### src/rtl/rv_pkg.sv
// Shared RISC-V constants: datapath width and load funct3 encodings.
package rv_pkg;

    localparam int unsigned XLEN = 32;
    localparam int unsigned REG_ADDR_W = 5;

    localparam logic [2:0] F3_LB  = 3'b000;
    localparam logic [2:0] F3_LH  = 3'b001;
    localparam logic [2:0] F3_LW  = 3'b010;
    localparam logic [2:0] F3_LBU = 3'b100;
    localparam logic [2:0] F3_LHU = 3'b101;

endpackage

### src/rtl/load_align.sv
// Combinational load extraction: picks byte/half/word from the raw memory word,
// extends it, and flags misaligned or reserved-size loads.
module load_align
    import rv_pkg::*;
(
    input  logic [2:0]      funct3,
    input  logic [1:0]      addrLow,
    input  logic [XLEN-1:0] loadData,
    output logic [XLEN-1:0] loadValue_c,
    output logic            loadFault_c
);

    logic [7:0]  byteVal;
    logic [15:0] halfVal;

    always_comb begin
        byteVal = loadData[7:0];
        case (addrLow)
            2'd0: byteVal = loadData[7:0];
            2'd1: byteVal = loadData[15:8];
            2'd2: byteVal = loadData[23:16];
            2'd3: byteVal = loadData[31:24];
            default: byteVal = loadData[7:0];
        endcase
        halfVal = addrLow[1] ? loadData[31:16] : loadData[15:0];
    end

    always_comb begin
        loadValue_c = '0;
        loadFault_c = 1'b0;
        case (funct3)
            F3_LB:  loadValue_c = {{24{byteVal[7]}}, byteVal};
            F3_LBU: loadValue_c = {24'd0, byteVal};
            F3_LH: begin
                loadValue_c = {{16{halfVal[15]}}, halfVal};
                loadFault_c = addrLow[0];
            end
            F3_LHU: begin
                loadValue_c = {16'd0, halfVal};
                loadFault_c = addrLow[0];
            end
            F3_LW: begin
                loadValue_c = loadData;
                loadFault_c = (addrLow != 2'd0);
            end
            default: loadFault_c = 1'b1;
        endcase
    end

endmodule

### src/rtl/wb_stage.sv
// Write-back pipeline register: captures the extracted MEM result, drives the
// register-file write port, and counts retired instructions.
module wb_stage #(
    parameter int unsigned XLEN = 32
) (
    input  logic            clk,
    input  logic            rst_n,
    input  logic            MemValid,
    input  logic            MemRegWrite,
    input  logic            MemToReg,
    input  logic [2:0]      MemFunct3,
    input  logic [1:0]      MemAddrLow,
    input  logic [XLEN-1:0] MemAluResult,
    input  logic [XLEN-1:0] MemLoadData,
    input  logic [4:0]      MemRd,
    input  logic            Stall,
    input  logic            Flush,
    output logic [XLEN-1:0] WriteData,
    output logic [4:0]      WriteAddress,
    output logic            RegWriteEn,
    output logic            WbValid,
    output logic            InstRetired,
    output logic            LoadFault,
    output logic [31:0]     RetireCount
);

    import rv_pkg::*;

    logic [XLEN-1:0] loadValue_c;
    logic            loadFault_c;
    logic            fault_c;
    logic [XLEN-1:0] result_c;
    logic            writeEn_c;

    load_align u_loadAlign (
        .funct3      (MemFunct3),
        .addrLow     (MemAddrLow),
        .loadData    (MemLoadData),
        .loadValue_c (loadValue_c),
        .loadFault_c (loadFault_c)
    );

    // Extraction happens before the register so WB data lags MEM by one cycle.
    always_comb begin
        fault_c   = MemToReg & loadFault_c;
        result_c  = MemToReg ? loadValue_c : MemAluResult;
        writeEn_c = MemValid & MemRegWrite & (MemRd != 5'd0) & ~fault_c;
    end

    // Stall holds the payload and write enable so a repeated write is harmless.
    always_ff @(posedge clk) begin
        if (!rst_n) begin
            WbValid      <= 1'b0;
            RegWriteEn   <= 1'b0;
            InstRetired  <= 1'b0;
            LoadFault    <= 1'b0;
            WriteData    <= '0;
            WriteAddress <= '0;
            RetireCount  <= '0;
        end else if (Flush) begin
            WbValid     <= 1'b0;
            RegWriteEn  <= 1'b0;
            InstRetired <= 1'b0;
            LoadFault   <= 1'b0;
        end else if (Stall) begin
            InstRetired <= 1'b0;
            LoadFault   <= 1'b0;
        end else begin
            WbValid      <= MemValid;
            RegWriteEn   <= writeEn_c;
            InstRetired  <= MemValid;
            LoadFault    <= MemValid & fault_c;
            WriteData    <= result_c;
            WriteAddress <= MemRd;
            if (MemValid) begin
                RetireCount <= RetireCount + 32'd1;
            end
        end
    end

endmodule

### config.mk
export PLATFORM = ihp-sg13g2
export DESIGN_NAME = wb_stage
export DESIGN_NICKNAME = d
export VERILOG_FILES = /design/src/rtl/rv_pkg.sv /design/src/rtl/load_align.sv /design/src/rtl/wb_stage.sv
export SDC_FILE = /design/constraint.sdc
export NUM_CORES = 1
export LEC_CHECK = 0
export BUFFER_PORTS_ARGS = -buffer_cell sg13g2_buf_1
export CORE_MARGIN = 25
export CORE_UTILIZATION = 53
export CTS_BUF_LIST = sg13g2_buf_4 sg13g2_buf_8
export DETAILED_ROUTE_END_ITERATION = 8
export PLACE_DENSITY = 0.91
export SKIP_LAST_GASP = 1
export SYNTH_ARGS = -nofsm -noshare
export SYNTH_HDL_FRONTEND = slang
export SYNTH_SLANG_ARGS = --single-unit
### constraint.sdc
create_clock -name clk -period 1.6 [get_ports clk]
set_input_delay 0.4 -clock clk [delete_from_list [all_inputs] [get_ports clk]]
set_output_delay 0.4 -clock clk [all_outputs]
set_load 0.03 [all_outputs]
==> results by group <==
Status
  – Run status: complete, but fails checks
  – Failing checks: fanout limit

Routing
  – Via Count: 4229
  – Metal3 WL: ~8400 um
  – Iteration-0 DRC Markers: roughly 360
  – Routed Antenna Nets: 0
  – Metal4 wire len: roughly 1000 um
  – Router iterations before antenna repair: 4
  – Final WL: just under 20000 um
  – Vias per cell: between 5 and 6
  – Routed len/inst: between 20 and 30 um
  – Residual DRC count: 0
  – Metal2 WL: 10200 um

Critical path
  – CP Capture Type: flop
  – CP startpoint kind: flop
  – Crit path kind: reg -> reg
  – Setup slack, reg-to-reg: roughly 0.17 ns
  – Arr. time, crit path: around 1.6 ns
  – R2R cell count: 6
  – CP cell instances: nand4_1 > nor4_1 > buf_1 > nand3_1 > or3_1 > a21oi_2
  – Reg-to-reg critical path endpoint: RetireCount[30]$_SDFFE_PN0P_
  – CP max stage cell: nand3_1
  – CP peak stage delay: 0.26 ns
  – Reg2reg start: RetireCount[10]$_SDFFE_PN0P_
  – WP data required: about 1.8 ns
  – Critical path peak fanout: 8

Die
  – Row cnt: 30
  – Die X: 168 um
  – DIE AREA: roughly 28000 um2
  – Tap Cells: 0
  – Die Y: 168 um
  – Boundary pin count: between 150 and 200
  – Starting density of the core: between 50% and 60%
  – Core Area: 13300 um2

STA
  – Worst-Margin Slew: around 0.27 ns
  – Tcrit/Tclk final: 89.6%
  – Worst hold margin: about 0.25 ns
  – Final hold violations: 0
  – Fmax: roughly 700 MHz
  – Final worst setup slack: around 0.17 ns
  – Final Setup Violations: 0
  – RSZ-0062 raised after global routing: no
  – Post-route clock skew: between 0.004 and 0.005 ns
  – Final Critical Period: ~1.4 ns
  – Pins over their fanout limit: 1
  – Slew headroom: 89.3%
  – Fin. max-slew vios: 0

Hold path
  – WHS Endpoint: RegWriteEn$_SDFFE_PP0N_
  – Hold depth: 3
  – Hold WC Path Type: in -> reg
  – Hold path start: MemRegWrite

Global route
  – Pin count of the biggest net entering global routing: 17
  – GRT Residual Overflow: 0
  – Initial antenna violation count: 0
  – Vias in the first global route: between 4000 and 5000
  – First-pass GRT wire length: 29500 um
  – Total GRT Usage: a little under a tenth

Placement
  – Port Buffer Count: roughly 150
  – Final HPWL DP: between 15000 and 20000 um
  – Pre-CTS WS: -0.00474 ns
  – Gpl congestion: 0.575

Yosys
  – Syn avg cell area: between 15 and 20 um2
  – Sequential-to-total area share from yosys stat: 48.2%
  – Syn. warnings: 1
  – Distinct cells, synth: 32
  – Yosys top cell area share: approximately half
  – Post-synth top flop: dfrbpq_1
  – Top cells by area, synth: dfrbpq_1 (48%), nand2_1 (5.9%), o21ai_1 (5.1%)
  – Synth area leader: dfrbpq_1
  – Post-Synthesis Cells: 460
  – Yosys reg bits: 73
  – Mapped Area: 7410 um2
  – Synth cell count leaders: dfrbpq_1 (73), nand2_1 (60), o21ai_1 (42), nor2_1 (38)
  – Most frequent cell after synthesis: dfrbpq_1

Pwr
  – Reg power frac: approximately three fifths
  – Comb power frac: under 10%
  – Leakage Power: 278 nW
  – Clk network pwr share: 30.1%
  – NetSw: around 750 uW
  – P_int: 3.42 mW
  – Pwr Density: about 430 nW/um2
  – Peak supply drop: 0.00743 V
  – Switching portion of total power: 18.0%
  – Total power: between 4 and 5 mW

Clock tree
  – CTS resizes: 0
  – Clock slew at reported path FFs: 0.03 ns
  – Clock root buffer: buf_4
  – CTS Buffer Depth: 2
  – TritonCTS clock tree: built
  – Post-CTS Hold Buffers: 0
  – Setup bufs post-CTS: 0
  – Clock Latency Late Sink: about 0.33 ns
  – H-tree depth: 4
  – Total CTS buffers: 17
  – Clk sinks: between 70 and 80

Final layout
  – Final Util: between 70% and 80%
  – N_diodes: 0
  – Area grow syn2layout: 29.5%
  – Layout cell share with drive strength beyond 1: under 10%
  – FILL cells: between 600 and 700
  – Layout net count: 803

Job
  – # Max-Cap Violations: 0
-- layout make-up --
cell class | instances | area (um2) | share of cell area [%]
clock inverter | 7 | 38.1 | 0.397
multi-input combinational | 339 | 3450 | 35.9
sequential | 73 | 3580 | 37.2
inverter | 8 | 43.5 | 0.453
clock buffer | 17 | 392 | 4.08
tie | 73 | 530 | 5.52
timing repair buffer | 210 | 1570 | 16.4
-- power by group through the flow --
stage	registers (mW)	logic [mW]	clock network, mW
finish	2.54	0.375	1.25
global route	2.54	0.412	1.36
CTS	2.54	0.368	1.28
detailed placement	2.57	0.366	0
global placement	2.56	0.356	0
floorplan	2.60	0.177	0
-- metrics by stage --
| stage | cell area (um2) | std cells | setup TNS (ns) |
|---|---|---|---|
| after floorplan | 7940 | 532 | 0 |
| after global placement | 9170 | 703 | 0 |
| final | 9600 | 727 | 0 |
| after detailed placement | 9170 | 703 | -0.00474 |
| after global routing | 9600 | 727 | 0 |
| after CTS | 9600 | 727 | 0 |
-- cells by family after synthesis --
group / after synthesis / share of synthesized area [%]
simple gates: 181 / 20.7
mux: 10 / 2.72
flops: 73 / 48.2
other cells: 1 / 0.0979
xor+xnor: 29 / 5.68
compound gates: 119 / 17.5
buf+inv: 47 / 5.14
-- metal layers --
metal	up-vias	GRT usage [%]	share of wire (%)
Metal1	2158	-	-
Metal2	1886	24.5	52
Metal3	181	13.9	43
Metal4	4	0.332	5.3
Metal5	-	0	0.27
-- worst max-delay path by stage --
stage | from | to | depth (start not counted)
floorplan | Stall | RetireCount[31]$_SDFFE_PN0P_ | 7
global placement | Flush | RetireCount[9]$_SDFFE_PN0P_ | 8
detailed placement | MemValid | RetireCount[9]$_SDFFE_PN0P_ | 8
CTS | RetireCount[10]$_SDFFE_PN0P_ | RetireCount[30]$_SDFFE_PN0P_ | 6
global route | RetireCount[10]$_SDFFE_PN0P_ | RetireCount[30]$_SDFFE_PN0P_ | 6
finish | RetireCount[10]$_SDFFE_PN0P_ | RetireCount[30]$_SDFFE_PN0P_ | 6
-- registers in the layout, indices dropped and copies added, names as in the netlist --
| register | count |
|---|---|
| RetireCount | 32 |
| InstRetired | 1 |
| RegWriteEn | 1 |
| WbValid | 1 |
| WriteAddress | 5 |
| WriteData | 32 |
| LoadFault | 1 |
-- critical path, delay by kind of cell (launching register included) --
family                 cells  cell delay [ns]
and+or+nand+nor            4             0.81
DFF                        1             0.22
buffers and inverters      1             0.21
AOI/OAI and AO/OA          1             0.08
-- cells in the final DEF, fill, tap and decap left out --
cell type / instances
nor4_1: 3
nor2b_1: 4
nor4_2: 1
nor3_1: 3
nand2_1: 60
a21o_1: 8
and3_1: 2
buf_4: 2
nor2_2: 1
buf_8: 18
and2_1: 9
a21oi_2: 3
a221oi_1: 23
o21ai_1: 42
nand3_1: 31
buf_1: 201
mux4_1: 1
xnor2_1: 5
mux2_1: 9
buf_2: 6
tiehi: 73
a21oi_1: 18
nor2_1: 38
and4_1: 1
a22oi_1: 25
dfrbpq_1: 73
xor2_1: 24
or3_1: 3
nand4_1: 13
inv_1: 15
or2_1: 10
nand2b_1: 2
No activity file was read; power rests on OpenSTA's default activity.
